`config.mk`:
```
export PLATFORM = ihp-sg13g2
export DESIGN_NAME = pe_shift_mac
export DESIGN_NICKNAME = d
export VERILOG_FILES = /design/src/rtl/pe_pkg.sv /design/src/rtl/pe_shift_add_unit.sv /design/src/rtl/pe_shift_mac.sv
export SDC_FILE = /design/constraint.sdc
export NUM_CORES = 1
export LEC_CHECK = 0
export ABC_AREA = 0
export BUFFER_PORTS_ARGS = -buffer_cell sg13g2_buf_2
export CORE_MARGIN = 30
export CORE_UTILIZATION = 30
export CTS_CLUSTER_SIZE = 8
export DETAILED_ROUTE_END_ITERATION = 12
export PLACE_DENSITY = 0.5
export RECOVER_POWER = 100
export SLEW_MARGIN = 10
export SYNTH_ARGS = -nofsm -noshare
export SYNTH_HDL_FRONTEND = slang
export SYNTH_SLANG_ARGS = --single-unit
```
`constraint.sdc`:
```
create_clock -name clk -period 2.7 [get_ports clk]
set_clock_uncertainty 0.05 [all_clocks]
set_input_delay 0.27 -clock clk [delete_from_list [all_inputs] [get_ports clk]]
set_output_delay 0.27 -clock clk [all_outputs]
set_load 0.005 [all_outputs]
```
`src/rtl/pe_pkg.sv`:
```
// Shared types, default parameters and saturating arithmetic for the bit-serial PE.
package pe_pkg;

  localparam int W_BITS   = 4;
  localparam int A_BITS   = 8;
  localparam int ACC_BITS = 15;
  localparam int N_TERMS  = 9;

  typedef enum logic [1:0] {
    IDLE = 2'd0,
    MUL  = 2'd1,
    DONE = 2'd2
  } state_t;

  // Unsigned add clamped to 2^width-1; operands and width must fit in 31 bits.
  function automatic logic [31:0] sat_add(input logic [31:0] a, input logic [31:0] b,
                                          input int unsigned width);
    logic [32:0] sum;
    logic [32:0] lim;
    sum = {1'b0, a} + {1'b0, b};
    lim = (33'd1 << width) - 33'd1;
    return 32'((sum > lim) ? lim : sum);
  endfunction

  function automatic logic sat_ovf(input logic [31:0] a, input logic [31:0] b,
                                   input int unsigned width);
    logic [32:0] sum;
    logic [32:0] lim;
    sum = {1'b0, a} + {1'b0, b};
    lim = (33'd1 << width) - 33'd1;
    return sum > lim;
  endfunction

endpackage

```
`src/rtl/pe_shift_add_unit.sv`:
```
// Shift-and-add multiplier: latches one operand pair on start and walks the
// weight LSB-first, one bit per cycle. product includes the current bit's term.
module pe_shift_add_unit #(
  parameter int W_BITS = pe_pkg::W_BITS,
  parameter int A_BITS = pe_pkg::A_BITS
) (
  input  logic                     clk,
  input  logic                     rst,
  input  logic                     start,
  input  logic [W_BITS-1:0]        weight,
  input  logic [A_BITS-1:0]        act,
  output logic                     last,
  output logic [A_BITS+W_BITS-1:0] product
);

  localparam int P_BITS = A_BITS + W_BITS;
  localparam int IDX_W  = (W_BITS > 1) ? $clog2(W_BITS) : 1;

  logic [W_BITS-1:0] w_q;
  logic [A_BITS-1:0] a_q;
  logic [P_BITS-1:0] prod_q;
  logic [P_BITS-1:0] partial;
  logic [IDX_W-1:0]  bit_idx;
  logic              busy;

  assign partial = w_q[bit_idx] ? (P_BITS'(a_q) << bit_idx) : '0;
  assign product = prod_q + partial;
  assign last    = busy && (bit_idx == IDX_W'(W_BITS - 1));

  always_ff @(posedge clk or negedge rst) begin
    if (!rst) begin
      w_q     <= '0;
      a_q     <= '0;
      prod_q  <= '0;
      bit_idx <= '0;
      busy    <= 1'b0;
    end else if (start) begin
      w_q     <= weight;
      a_q     <= act;
      prod_q  <= '0;
      bit_idx <= '0;
      busy    <= 1'b1;
    end else if (busy) begin
      prod_q  <= product;
      bit_idx <= bit_idx + IDX_W'(1);
      if (last) busy <= 1'b0;
    end
  end

endmodule

```
`src/rtl/pe_shift_mac.sv`:
```
// Bit-serial zero-skip MAC PE: accumulates N_TERMS saturated products per window.
// Build option PE_ZERO_SKIP_EN: zero-operand pairs retire in one cycle and are counted.
//
// state | meaning
// IDLE  | ready for an operand pair (skips zero pairs when enabled)
// MUL   | shift-and-add in progress, one weight bit per cycle
// DONE  | window result presented, waiting for downstream ready
module pe_shift_mac #(
  parameter int W_BITS   = pe_pkg::W_BITS,
  parameter int A_BITS   = pe_pkg::A_BITS,
  parameter int ACC_BITS = pe_pkg::ACC_BITS,
  parameter int N_TERMS  = pe_pkg::N_TERMS
) (
  input  logic                         clk,
  input  logic                         rst,
  input  logic                         i_in_valid,
  output logic                         o_in_ready,
  input  logic [W_BITS-1:0]            i_weight,
  input  logic [A_BITS-1:0]            i_activation,
  output logic                         o_out_valid,
  input  logic                         i_out_ready,
  output logic [ACC_BITS-1:0]          o_result,
  output logic                         o_sat,
  output logic [$clog2(N_TERMS+1)-1:0] o_skip_cnt
);

  import pe_pkg::*;

  localparam int P_BITS = A_BITS + W_BITS;
  localparam int CNT_W  = $clog2(N_TERMS + 1);

  state_t              state, state_d;
  logic                run_q;
  logic [ACC_BITS-1:0] acc;
  logic                sat_q;
  logic [CNT_W-1:0]    term_cnt;
  logic                start, acc_load, term_inc, win_clr, last_term;
  logic                unit_last;
  logic [P_BITS-1:0]   unit_product;

`ifdef PE_ZERO_SKIP_EN
  logic             skip_inc;
  logic             zero_pair;
  logic [CNT_W-1:0] skip_cnt;
  assign zero_pair = (i_weight == '0) || (i_activation == '0);
`endif

  // run_q holds ready low through reset and for the release cycle
  assign o_in_ready  = run_q && (state == IDLE);
  assign o_out_valid = (state == DONE);
  assign o_result    = acc;
  assign o_sat       = sat_q;
  assign last_term   = (term_cnt == CNT_W'(N_TERMS - 1));

  always_comb begin
    state_d  = state;
    start    = 1'b0;
    acc_load = 1'b0;
    term_inc = 1'b0;
    win_clr  = 1'b0;
`ifdef PE_ZERO_SKIP_EN
    skip_inc = 1'b0;
`endif
    unique case (state)
      IDLE: if (o_in_ready && i_in_valid) begin
`ifdef PE_ZERO_SKIP_EN
        if (zero_pair) begin
          term_inc = 1'b1;
          skip_inc = 1'b1;
          state_d  = last_term ? DONE : IDLE;
        end else begin
          start   = 1'b1;
          state_d = MUL;
        end
`else
        start   = 1'b1;
        state_d = MUL;
`endif
      end
      MUL: if (unit_last) begin
        acc_load = 1'b1;
        term_inc = 1'b1;
        state_d  = last_term ? DONE : IDLE;
      end
      DONE: if (i_out_ready) begin
        win_clr = 1'b1;
        state_d = IDLE;
      end
      default: state_d = IDLE;
    endcase
  end

  always_ff @(posedge clk or negedge rst) begin
    if (!rst) begin
      state    <= IDLE;
      run_q    <= 1'b0;
      acc      <= '0;
      sat_q    <= 1'b0;
      term_cnt <= '0;
    end else begin
      state <= state_d;
      run_q <= 1'b1;
      if (win_clr) begin
        acc      <= '0;
        sat_q    <= 1'b0;
        term_cnt <= '0;
      end else begin
        if (acc_load) begin
          acc   <= ACC_BITS'(sat_add(32'(acc), 32'(unit_product), ACC_BITS));
          sat_q <= sat_q | sat_ovf(32'(acc), 32'(unit_product), ACC_BITS);
        end
        if (term_inc) term_cnt <= term_cnt + CNT_W'(1);
      end
    end
  end

`ifdef PE_ZERO_SKIP_EN
  always_ff @(posedge clk or negedge rst) begin
    if (!rst)          skip_cnt <= '0;
    else if (win_clr)  skip_cnt <= '0;
    else if (skip_inc) skip_cnt <= skip_cnt + CNT_W'(1);
  end
  assign o_skip_cnt = skip_cnt;
`else
  assign o_skip_cnt = '0;
`endif

  pe_shift_add_unit #(
    .W_BITS(W_BITS),
    .A_BITS(A_BITS)
  ) u_shift_add (
    .clk    (clk),
    .rst    (rst),
    .start  (start),
    .weight (i_weight),
    .act    (i_activation),
    .last   (unit_last),
    .product(unit_product)
  );

endmodule

```
`ihp-sg13g2_excerpts/config.mk`:
```
# From ihp-sg13g2/config.mk (excerpt)
# A value set with ?= is a default, which the design's own settings replace.
export DONT_USE_CELLS += \
sg13g2_lgcp_1 \
sg13g2_sighold \
sg13g2_slgcp_1 \
sg13g2_dfrbp_2
export IO_PLACER_V ?= Metal2
export IO_PLACER_H ?= Metal3
export MIN_ROUTING_LAYER    ?= Metal2
export MAX_ROUTING_LAYER    ?= Metal5
```
`ihp-sg13g2_excerpts/tech.lef`:
```
# From ihp-sg13g2/lef/sg13g2_tech.lef (excerpt)
LAYER Metal1
  TYPE ROUTING ;
  DIRECTION HORIZONTAL ;
  PITCH 0.42 ;
  WIDTH 0.16 ;
END Metal1
LAYER Metal2
  TYPE ROUTING ;
  DIRECTION VERTICAL ;
  PITCH 0.48 ;
  WIDTH 0.20 ;
END Metal2
LAYER Metal3
  TYPE ROUTING ;
  DIRECTION HORIZONTAL ;
  PITCH 0.42 ;
  WIDTH 0.20 ;
END Metal3
LAYER Metal4
  TYPE ROUTING ;
  DIRECTION VERTICAL ;
  PITCH 0.48 ;
  WIDTH 0.20 ;
END Metal4
LAYER Metal5
  TYPE ROUTING ;
  DIRECTION HORIZONTAL ;
  PITCH 0.42 ;
  WIDTH 0.20 ;
END Metal5
# From ihp-sg13g2/lef/sg13g2_stdcell.lef (excerpt)
SITE CoreSite
  CLASS CORE ;
  SIZE 0.48 BY 3.78 ;
END CoreSite
```
`ihp-sg13g2_excerpts/setRC.tcl`:
```
# From ihp-sg13g2/setRC.tcl (excerpt)
# kohm/um and pF/um, for estimates until the routed wires are extracted.
set_layer_rc -layer Metal2 -resistance 2.53519E-03 -capacitance 1.69121E-04
set_layer_rc -layer Metal3 -resistance 1.54329E-03 -capacitance 1.82832E-04
set_layer_rc -layer Metal4 -resistance 6.31424E-04 -capacitance 1.66454E-04
set_layer_rc -layer Metal5 -resistance 6.84051E-04 -capacitance 8.57431E-05
set_wire_rc -signal -resistance 2.07259E-03 -capacitance 1.73072E-04
set_wire_rc -clock -resistance 2.48603E-03 -capacitance 1.44812E-04
```
`ihp-sg13g2_excerpts/cells.lib`:
```
/* An excerpt, not the whole library; the values are those that the flow read. Cells: for some kinds
   of gate, the type with the most total area after synthesis of run 1. Some cells of the worst
   setup path after layout of run 1 are included. Delay tables are given for some arcs of that path.
   Other cells, attributes and tables are omitted. */
/* ihp-sg13g2/lib/sg13g2_stdcell_typ_1p20V_25C.lib */
library (sg13g2_stdcell_typ_1p20V_25C) {
  delay_model : table_lookup;
  capacitive_load_unit (1,pf);
  leakage_power_unit : "1pW";
  time_unit : "1ns";
  voltage_unit : "1V";
  nom_temperature : 25;
  nom_voltage : 1.2;
  operating_conditions (sg13g2_stdcell_typ_1p20V_25C) {
    process : 1;
    temperature : 25;
    voltage : 1.2;
  }
  lu_table_template (TIMING_DELAY_7x7ds1) {
    variable_1 : input_net_transition;
    variable_2 : total_output_net_capacitance;
  }
  cell (sg13g2_a21oi_1) {
    area : 9.072;
    cell_leakage_power : 114.477;
    pin (Y) {
      direction : "output";
      function : "!((A1*A2)+B1)";
    }
    pin (A1) {
      direction : "input";
      capacitance : 0.00301392;
    }
    pin (A2) {
      direction : "input";
      capacitance : 0.00304949;
    }
    pin (B1) {
      direction : "input";
      capacitance : 0.00287829;
    }
  }
  cell (sg13g2_dfrbpq_1) {
    area : 48.9888;
    cell_leakage_power : 510.516;
    pin (Q) {
      direction : "output";
      function : "IQ";
    }
    pin (CLK) {
      direction : "input";
      capacitance : 0.00276968;
    }
    pin (D) {
      direction : "input";
      capacitance : 0.00141962;
    }
    pin (RESET_B) {
      direction : "input";
      capacitance : 0.00508666;
    }
    ff (IQ,IQN) {
      clear : "RESET_B'";
      clocked_on : "CLK";
      next_state : "D";
    }
  }
  cell (sg13g2_dfrbpq_2) {
    area : 50.8032;
    pin (Q) {
      direction : "output";
      function : "IQ";
      timing () {
        related_pin : "CLK";
        timing_sense : non_unate;
        timing_type : rising_edge;
        cell_fall (TIMING_DELAY_7x7ds1) {
          index_1 ("0.0186, 0.0966, 0.174, 0.3294, 0.6408, 1.263, 2.5074");
          index_2 ("0.001, 0.0468, 0.078, 0.1296, 0.216, 0.36, 0.6");
          values ( \
            "0.166796, 0.229169, 0.264228, 0.321604, 0.417295, 0.576601, 0.841756", \
            "0.204373, 0.266674, 0.301771, 0.359087, 0.454836, 0.614001, 0.879566", \
            "0.229688, 0.291984, 0.327085, 0.384473, 0.480137, 0.639458, 0.904642", \
            "0.266348, 0.328652, 0.363775, 0.42114, 0.516847, 0.676008, 0.941281", \
            "0.317347, 0.379652, 0.414753, 0.472102, 0.567793, 0.727, 0.992259", \
            "0.386113, 0.448498, 0.483598, 0.540978, 0.636648, 0.795895, 1.06114", \
            "0.47277, 0.535037, 0.570129, 0.627507, 0.723248, 0.882508, 1.14765" \
          );
        }
      }
    }
    pin (CLK) {
      direction : "input";
      capacitance : 0.00277906;
    }
    pin (D) {
      direction : "input";
      capacitance : 0.00142328;
    }
    pin (RESET_B) {
      direction : "input";
      capacitance : 0.00513072;
    }
    ff (IQ,IQN) {
      clear : "RESET_B'";
      clocked_on : "CLK";
      next_state : "D";
    }
  }
  cell (sg13g2_mux2_1) {
    area : 18.144;
    cell_leakage_power : 246.339;
    pin (X) {
      direction : "output";
      function : "(!S*A0)+(S*A1)";
    }
    pin (A0) {
      direction : "input";
      capacitance : 0.00278055;
    }
    pin (A1) {
      direction : "input";
      capacitance : 0.00288461;
    }
    pin (S) {
      direction : "input";
      capacitance : 0.00505031;
    }
  }
  cell (sg13g2_nor2_1) {
    area : 7.2576;
    cell_leakage_power : 82.9235;
    pin (Y) {
      direction : "output";
      function : "!(A+B)";
    }
    pin (A) {
      direction : "input";
      capacitance : 0.00304068;
    }
    pin (B) {
      direction : "input";
      capacitance : 0.00291906;
    }
  }
  cell (sg13g2_or3_1) {
    area : 12.7008;
    pin (X) {
      direction : "output";
      function : "(A+B+C)";
      timing () {
        related_pin : "B";
        timing_sense : positive_unate;
        timing_type : combinational;
        cell_rise (TIMING_DELAY_7x7ds1) {
          index_1 ("0.0186, 0.0966, 0.174, 0.3294, 0.6408, 1.263, 2.5074");
          index_2 ("0.001, 0.0234, 0.039, 0.0648, 0.108, 0.18, 0.3");
          values ( \
            "0.0619402, 0.128653, 0.172164, 0.243598, 0.363272, 0.562185, 0.893444", \
            "0.100845, 0.168181, 0.211721, 0.283231, 0.402853, 0.602032, 0.933461", \
            "0.126526, 0.195142, 0.23864, 0.310164, 0.429851, 0.628781, 0.960133", \
            "0.163857, 0.234807, 0.278529, 0.349822, 0.469597, 0.668609, 0.99984", \
            "0.215214, 0.293916, 0.336869, 0.407926, 0.527219, 0.72569, 1.05838", \
            "0.282335, 0.375686, 0.420568, 0.491051, 0.610327, 0.807465, 1.13818", \
            "0.368748, 0.485311, 0.533065, 0.603755, 0.722969, 0.921257, 1.25198" \
          );
        }
      }
    }
    pin (A) {
      direction : "input";
      capacitance : 0.00259423;
    }
    pin (B) {
      direction : "input";
      capacitance : 0.00252763;
    }
    pin (C) {
      direction : "input";
      capacitance : 0.00240308;
    }
  }
  cell (sg13g2_xnor2_1) {
    area : 14.5152;
    cell_leakage_power : 194.767;
    pin (Y) {
      direction : "output";
      function : "!(A^B)";
    }
    pin (A) {
      direction : "input";
      capacitance : 0.00562179;
    }
    pin (B) {
      direction : "input";
      capacitance : 0.00508831;
    }
  }
}
```
# The excerpt's cells in the synthesized netlist of run 1
# cell n total_area_um2
set synth_cells_by_type {}
lappend synth_cells_by_type {dfrbpq_1 50 2449.4}
lappend synth_cells_by_type {xnor2_1 32 464.5}
lappend synth_cells_by_type {nor2_1 56 406.4}
lappend synth_cells_by_type {a21oi_1 38 344.7}
lappend synth_cells_by_type {mux2_1 19 344.7}
lappend synth_cells_by_type {or3_1 3 38.1}
lappend synth_cells_by_type {{types not in the excerpt (32)} 346 3611.9}
lappend synth_cells_by_type {total 544 7659.9}

# Worst setup path after layout of run 1, arc by arc
# Loads are pin plus wire capacitance. Wire resistance can move a delay away from a plain table lookup.
dict set report layout_launch {
  path_type {register to register}
  launch_clk_at_ns 0.1813
}
# cell arc edges wire_delay_in_ns input_slew_ns load_cap_pF cell_delay_ns t_out_ns
set layout_arcs {}
lappend layout_arcs {dfrbpq_2 CLK->Q rise->fall 0.0000 0.0316 0.0240 0.2043 0.3856}
lappend layout_arcs {buf_2 A->X fall->fall 0.0002 0.0493 0.0205 0.1016 0.4875}
lappend layout_arcs {nor2b_1 B_N->Y fall->fall 0.0001 0.0437 0.0037 0.0763 0.5639}
lappend layout_arcs {a22oi_1 B1->Y fall->rise 0.0000 0.0304 0.0119 0.1265 0.6905}
lappend layout_arcs {nand3_1 A->Y rise->fall 0.0001 0.1342 0.0074 0.1221 0.8127}
lappend layout_arcs {a221oi_1 A2->Y fall->rise 0.0001 0.0982 0.0114 0.2427 1.0555}
lappend layout_arcs {buf_1 A->X rise->rise 0.0002 0.2033 0.0072 0.1280 1.1837}
lappend layout_arcs {a21oi_1 A1->Y rise->fall 0.0001 0.0442 0.0079 0.0794 1.2632}
lappend layout_arcs {buf_1 A->X fall->fall 0.0001 0.0677 0.0083 0.0915 1.3547}
lappend layout_arcs {xnor2_1 B->Y fall->fall 0.0001 0.0356 0.0189 0.1522 1.5071}
lappend layout_arcs {nor4_1 A->Y fall->rise 0.0002 0.1295 0.0047 0.1928 1.7000}
lappend layout_arcs {o21ai_1 A1->Y rise->fall 0.0000 0.1453 0.0118 0.1376 1.8377}
lappend layout_arcs {a21oi_2 A2->Y fall->rise 0.0001 0.0965 0.0106 0.1079 1.9457}
lappend layout_arcs {buf_1 A->X rise->rise 0.0002 0.0809 0.0109 0.1054 2.0513}
lappend layout_arcs {a21oi_2 B1->Y rise->fall 0.0002 0.0540 0.0074 0.0380 2.0895}
lappend layout_arcs {a21oi_1 A2->Y fall->rise 0.0001 0.0551 0.0289 0.2334 2.3230}
lappend layout_arcs {or3_1 B->X rise->rise 0.0009 0.2574 0.0051 0.1594 2.4833}
lappend layout_arcs {and4_1 C->X rise->rise 0.0001 0.0387 0.0039 0.1538 2.6371}
lappend layout_arcs {nand3_1 C->Y rise->fall 0.0000 0.0422 0.0040 0.0834 2.7206}
lappend layout_arcs {nand3_1 B->Y fall->rise 0.0000 0.0612 0.0028 0.0502 2.7709}
dict set report layout_path_end {
  arrival_ns 2.7709
  required_time_ns 2.7152
  setup_slack_ns -0.0557
}

==> qor.yml, run 1 <==
cts:
  clkSlewWorstSetupHoldPaths_ps: 30
  clk_latency_ps: 190
  cts_hold_buffers: 0
  root_buffer: "buf_8"
  htree_levels: 3
  numClockSinks: 50
  clockBufferDepth: 2
  cts_tree: "built"
  cts_buffers: 9
global_routing:
  antenna_found_initial: 0
  gr-usage-all-layers: 0.0472
  grt-ovfl-total: 0
  first_global_vias: 4188
  grt_pass1_wl_microns: 26700
  grt_max_degree: 9
critical_path:
  path_max_fanout: 5
  required_ps: 2720
  end_kind: "flip-flop"
  crit_path_start_kind: "flip-flop"
  critical_path_class: "flip-flop to flip-flop"
  worstPathArrival_ps: 2770
placed_design:
  place_inst: 669
  gp_congestion: 0.507
  hpwl_microns: 13400
  io_buffers: 33
sta:
  fin_ws_ps: -55.7
  timing_hold_violations_final: 0
  drv_fanout: 0
  period_share: 1.02
  fin_crit_ps: 2760
  rsz0062_at_grt: "yes"
  max_slew_margin: 0.834
  worst_pin_slew_ps: 417
  fmax_mhz: 363
  slew_viol_final: 0
  finalSetupViolCount: 5
drt:
  dr.pass1.iters: 7
  avgRoutedWirePerCell_microns: 24.2
  metal2Wirelength_microns: 9280
  ant_nets: 0
  metal4_length_microns: 568
  drc: 0
  post_drt_via_cell_ratio: 6.03
  routed_wl_microns: 17200
  dr_wl_metal3_microns: 7330
  vias: 4285
  drt_first_iter_violations: 211
die:
  io_pins: 38
  fp.dieArea_sq_um: 48300
  taps: 0
  coreArea_sq_um: 25300
  core.rowCount: 42
  start_util: 0.303
  die_y_microns: 220
  dieWidth_microns: 220
cells_and_area:
  fin_cells: 711
  area_growth_pct: 18.7
  n_fill_cell: 1697
  drive_above_1_share: 0.135
  final_nets: 723
  diodes: 0
yosys:
  seq_area_frac_synth: 0.320
  synth_cells: 544
  synth_warnings: 1
  synth.distinct_cells: 38
  synthFlopType: "dfrbpq_1"
  synth_area_sq_um: 7660
  synth_area_per_cell_sq_um: 14.1
  ys_ff_latch: 50
outcome:
  status: "finished, violations left"
  violations: "negative setup slack"
flow_run:
  maxCapViolCount: 0
hold_path:
  min_path_type: "input port to flip-flop"
-- cells in the mapped netlist, types with 3 or more instances --
master,number,area share
a21o_1,16,0.027
a21oi_1,38,0.045
a221oi_1,12,0.023
a22oi_1,14,0.020
and2_1,29,0.034
and3_1,4,0.0066
and4_1,6,0.011
buf_1,28,0.027
buf_2,11,0.013
buf_4,4,0.0076
buf_8,3,0.0092
dfrbpq_1,50,0.32
inv_1,25,0.018
mux2_1,19,0.045
mux4_1,6,0.030
nand2_1,36,0.034
nand2_2,8,0.011
nand2b_1,4,0.0047
nand3_1,28,0.033
nand3b_1,5,0.0083
nand4_1,14,0.020
nor2_1,56,0.053
nor2b_1,7,0.0083
nor3_1,11,0.013
nor4_1,6,0.0085
o21ai_1,34,0.040
or2_1,7,0.0083
or3_1,3,0.0050
or4_1,6,0.011
xnor2_1,32,0.061
xor2_1,13,0.025
-- cells in the final DEF, fill, tap and decap left out, types with 14 or more instances in the layout --
master	n
a21o_1	16
a21oi_1	28
a22oi_1	14
and2_1	29
buf_1	142
buf_2	51
dfrbpq_1	46
inv_1	31
mux2_1	19
nand2_1	35
nand3_1	28
nand4_1	14
nor2_1	54
o21ai_1	34
xnor2_1	32
-- area by class of cell --
cell class | instances | area, sq um | area share
clock buffer | 9 | 212 | 0.0233
clock inverter | 6 | 32.7 | 0.00359
inverter | 25 | 136 | 0.0150
multi-input combinational | 420 | 4660 | 0.513
sequential | 50 | 2460 | 0.270
tie | 5 | 36.3 | 0.00399
timing repair buffer | 196 | 1550 | 0.171
-- final timing paths --
kind | from | end | slack [ps] | cells after the start
worst min register to register | o_sat | o_sat | 250 | 2
max in group asynchronous | rst | o_result[10] | 1530 | 4
min in group asynchronous | rst | o_result[1] | 240 | 1
worst max-delay path | u_shift_add.bit_idx[0] | o_result[12] | -60 | 19
worst max register to register | u_shift_add.bit_idx[0] | o_result[12] | -60 | 19
worst min-delay path | i_weight[3] | u_shift_add.w_q[3] | 220 | 2
-- worst max-delay path, stage by stage (launching register included) --
cell and delay (ps):
dfrbpq_2 200, buf_2 100, nor2b_1 80, a22oi_1 130, nand3_1 120, a221oi_1 240, buf_1 130, a21oi_1 80
buf_1 90, xnor2_1 150, nor4_1 190, o21ai_1 140, a21oi_2 110, buf_1 110, a21oi_2 40, a21oi_1 230
or3_1 160, and4_1 150, nand3_1 80, nand3_1 50
-- metal layers --
metal	vias to the layer above	track usage	share of wire
Metal5	-	0	0.00076
Metal2	1921	0.118	0.54
Metal1	2273	-	-
Metal3	89	0.0745	0.43
Metal4	2	0.000815	0.033
-- through the flow --
| stage | setup WS (ps) | utilization | TNS, ps | area, sq um | hold WS (ps) |
|---|---|---|---|---|---|
| after floorplan | -27.8 | - | -215 | 7720 | 228 |
| after global placement | -168 | 0.337 | -2360 | 8520 | 242 |
| after detailed placement | -176 | 0.337 | -2390 | 8520 | 239 |
| after CTS | -138 | 0.350 | -1710 | 8840 | 195 |
| after global routing | -269 | 0.359 | -3660 | 9090 | 201 |
| final | -55.7 | 0.359 | -104 | 9090 | 225 |
-- state kept, by name, summed over array words and instances (netlist names) --
signal	flops
o_result	15
u_shift_add.prod_q	12
u_shift_add.a_q	8
term_cnt	4
u_shift_add.w_q	4
state	2
u_shift_add.bit_idx	2
o_sat	1
run_q	1
u_shift_add.busy	1
-- logic make-up (layout without fill, tap and decap cells) --
group,after synthesis,after routing,synth area share
muxes,25,25,0.0749
DFF,50,50,0.320
xor gates and xnor gates,45,45,0.0853
AOI/OAI and AO/OA,116,116,0.158
other,2,5,0.00189
buffers and inverters,72,236,0.0801
and+or+nand+nor,234,234,0.280
-- repair_timing --
item / in CTS / in global routing
setup endpoints to repair: 16 / 16
pin swaps: 15 / 33
resized for setup: 5 / 27
setup buffers: 9 / 23
Power of run 1 is left out: the tool's default activity adds up to more than one toggle a clock period on the data nets, which glitch-free logic cannot reach.
==> run 2, diff against run 1 <==
Settings changed: ABC_AREA 0 to 1, PLACE_DENSITY 0.5 to 0.51.
==> run 2 against run 1 <==
  * The run still ends with negative setup slack unresolved
  * Critical endpoint is now o_result[7]
  * Final area shrank 23%
  * Sequential share of layout area grew 7.9 points
  * Largest cell class unchanged
  * Register-to-register slack gained 30 ps
==> qor.yml, run 2 <==
outcome:
  status: "finished, violations left"
  violations: "negative setup slack"
cells_and_area:
  fin_cells: 551  # -23%
  regArea_sq_um: 2450  # -0.15%
  final_cell_mix: "nand2_1, buf_1, inv_1, dfrbpq_1, nand2_2"
  n_fill_cell: 1338  # -21%
  drive_above_1_share: 0.181  # +0.0465
  postLayoutCoreUtil: 0.357  # -0.00248
  diodes: 0  # unchanged
  final_nets: 563  # -22%
  fin_area_sq_um: 7020  # -23%
  largest_register_ffs: 15  # unchanged
  multi_input_area_sq_um: 3050  # -35%
  area_growth_pct: 17.7
sta:
  finalSetupViolCount: 13  # +8
  fmax_mhz: 366  # +0.96%
  finalSetupTns_ps: -274  # -170 ps
  fin_crit_ps: 2730  # -26.1 ps
  rsz0062_at_grt: "yes"
  max_slew_margin: 0.834  # about the same
  period_share: 1.01  # -0.00968
  holdWs_ps: 216  # -9.21 ps
  slew_viol_final: 0  # unchanged
  drv_fanout: 0  # unchanged
  timing_hold_violations_final: 0  # unchanged
  fin_ws_ps: -29.6  # +26.1 ps
  worst_pin_slew_ps: 417  # +0.0296 ps
critical_path:
  crit_path_start_kind: "flip-flop"
  path_max_fanout: 8  # +3
  required_ps: 2720  # about the same
  critical_path_class: "flip-flop to flip-flop"
  end_kind: "flip-flop"
  worstPathArrival_ps: 2740  # -30 ps
power:
  leakagePower_nw: 814
  p_int_mw: 1.18
  swShare: 0.156
  clkPwrFrac: 0.327
  combPwrFrac: 0.015
  power.total_mw: 1.40
  seq_power_share: 0.658
  irDropWorstVdd_uv: 5300
  switchingPower_uw: 218
  p_per_area_nw_per_um2: 199
die:
  start_util: 0.303  # +0.000326
  coreArea_sq_um: 19700  # -22%
  die_y_microns: 201  # -8.6%
  taps: 0  # unchanged
  dieWidth_microns: 201  # -8.6%
  io_pins: 38  # unchanged
  fp.dieArea_sq_um: 40400  # -16%
  core.rowCount: 37  # -12%
drt:
  post_drt_via_cell_ratio: 5.47  # -9.3%
  avgRoutedWirePerCell_microns: 21.8  # -9.8%
  metal4_length_microns: 204  # -64%
  drt_first_iter_violations: 95  # -55%
  top_layer: "Metal4"
  ant_nets: 0  # unchanged
  routed_wl_microns: 12000  # -30%
  dr.pass1.iters: 4  # -3
  vias: 3013  # -30%
  dr_wl_metal3_microns: 4820  # -34%
  drc: 0  # unchanged
  metal2Wirelength_microns: 7000  # -25%
global_routing:
  first_global_vias: 3098  # -26%
  grt_max_degree: 9  # unchanged
  grt_pass1_wl_microns: 19000  # -29%
  gr-usage-all-layers: 0.0413  # -0.00592
  antenna_found_initial: 0  # unchanged
  grt-ovfl-total: 0  # unchanged
yosys:
  synthFlopType: "dfrbpq_1"
  seq_area_frac_synth: 0.411  # +0.0911
  synth_largest_area_cell: "dfrbpq_1"
  synth_warnings: 1  # unchanged
  yosysMostFrequentCell: "nand2_1"
  ys_ff_latch: 50  # unchanged
  synth_cells: 439  # -19%
  synth_top_area_share: 0.411  # +0.0911
  synthTopCellsByArea: "dfrbpq_1, nand2_1, nor2_1, inv_1, o21ai_1"
  synth_common_cells: "nand2_1, inv_1, dfrbpq_1"
  synth_area_sq_um: 5960  # -22%
  synth.distinct_cells: 34  # -11%
  synth_area_per_cell_sq_um: 13.6  # -3.6%
placed_design:
  hpwl_microns: 9180  # -32%
  dp_slack_ps: 5.89  # +182 ps
  gp_congestion: 0.478  # -5.8%
  dpl_cell_area_sq_um: 6360  # -25%
  io_buffers: 33  # unchanged
  place_inst: 496  # -26%
flow_run:
  maxCapViolCount: 0  # unchanged
cts:
  clkSlewWorstSetupHoldPaths_ps: 30  # about the same
  clockBufferDepth: 2  # unchanged
  cts_tree: "built"
  cts_buffers: 9  # unchanged
  numClockSinks: 50  # unchanged
  root_buffer: "buf_8"
  htree_levels: 3  # unchanged
  clk_latency_ps: 180  # about the same
  cts_hold_buffers: 0  # unchanged
hold_path:
  min_path_type: "input port to flip-flop"
[run 2: cells by family (layout without fill, tap and decap cells)]
group	Yosys count	after routing	share of synthesized area
compound gates	66	66	0.107
buf+inv	69	178	0.0940
other cells	2	5	0.00243
xor+xnor	23	23	0.0560
flops	50	50	0.411
simple gates	221	221	0.305
mux	8	8	0.0247
[run 2: final timing paths]
kind	start	to	slack (ps)	cells after the start
min in group asynchronous	rst	state[0]	340	1
max reg2reg	u_shift_add.bit_idx[1]	o_result[7]	-30	27
min	i_activation[6]	u_shift_add.a_q[6]	220	3
max in group asynchronous	rst	o_result[6]	1640	3
min reg2reg	term_cnt[2]	term_cnt[2]	230	2
max	u_shift_add.bit_idx[1]	o_result[7]	-30	27
[run 2: area by class of cell]
type	instances	area share
sequential	50	0.349
timing repair buffer	107	0.126
inverter	56	0.0504
tie	5	0.00517
clock inverter	6	0.00465
clock buffer	9	0.0302
multi-input combinational	318	0.434
[run 2: critical path, stage by stage (launching register included)]
cell      delay [ps]
dfrbpq_2         190
buf_8             90
inv_16            20
nor2b_2          110
nand3_1          160
nand2_2           90
a21oi_2           70
buf_2             90
xnor2_1          170
nor2_2            90
o21ai_1          150
nand2_1           80
nand2_1           60
nand2_1           50
nand2_1           80
nand2_1           80
nand2_2           50
nand2_2           60
nand3_1           60
nand3_1          120
nand2_2           70
nand3_1          130
nand2_2           60
nand3_1          110
nor3_2           140
inv_4             70
buf_8            100
nand2_2           30
[run 2: power groups by stage]
| stage | combinational, mW | sequential (mW) | clock (mW) |
|---|---|---|---|
| floorplan | 0.00225 | 0.928 | 0 |
| global placement | 0.0200 | 0.928 | 0 |
| detailed placement | 0.0207 | 0.928 | 0 |
| CTS | 0.0208 | 0.919 | 0.469 |
| global route | 0.0229 | 0.919 | 0.498 |
| finish | 0.0204 | 0.920 | 0.458 |
[run 2: repair_timing]
action / 4_1_cts / 5_1_grt
setup buffers: 21 / 21
pin swaps: 5 / 23
endpoints found under the setup margin: 10 / 16
gates cloned: 0 / 0
gates resized for setup: 2 / 38
[run 2: routing by layer]
metal,up-vias,global-route usage
Metal3,32,0.0616
Metal5,-,0
Metal2,1330,0.108
Metal4,0,0.000668
Metal1,1651,-
(Power assumes the default switching activity.)
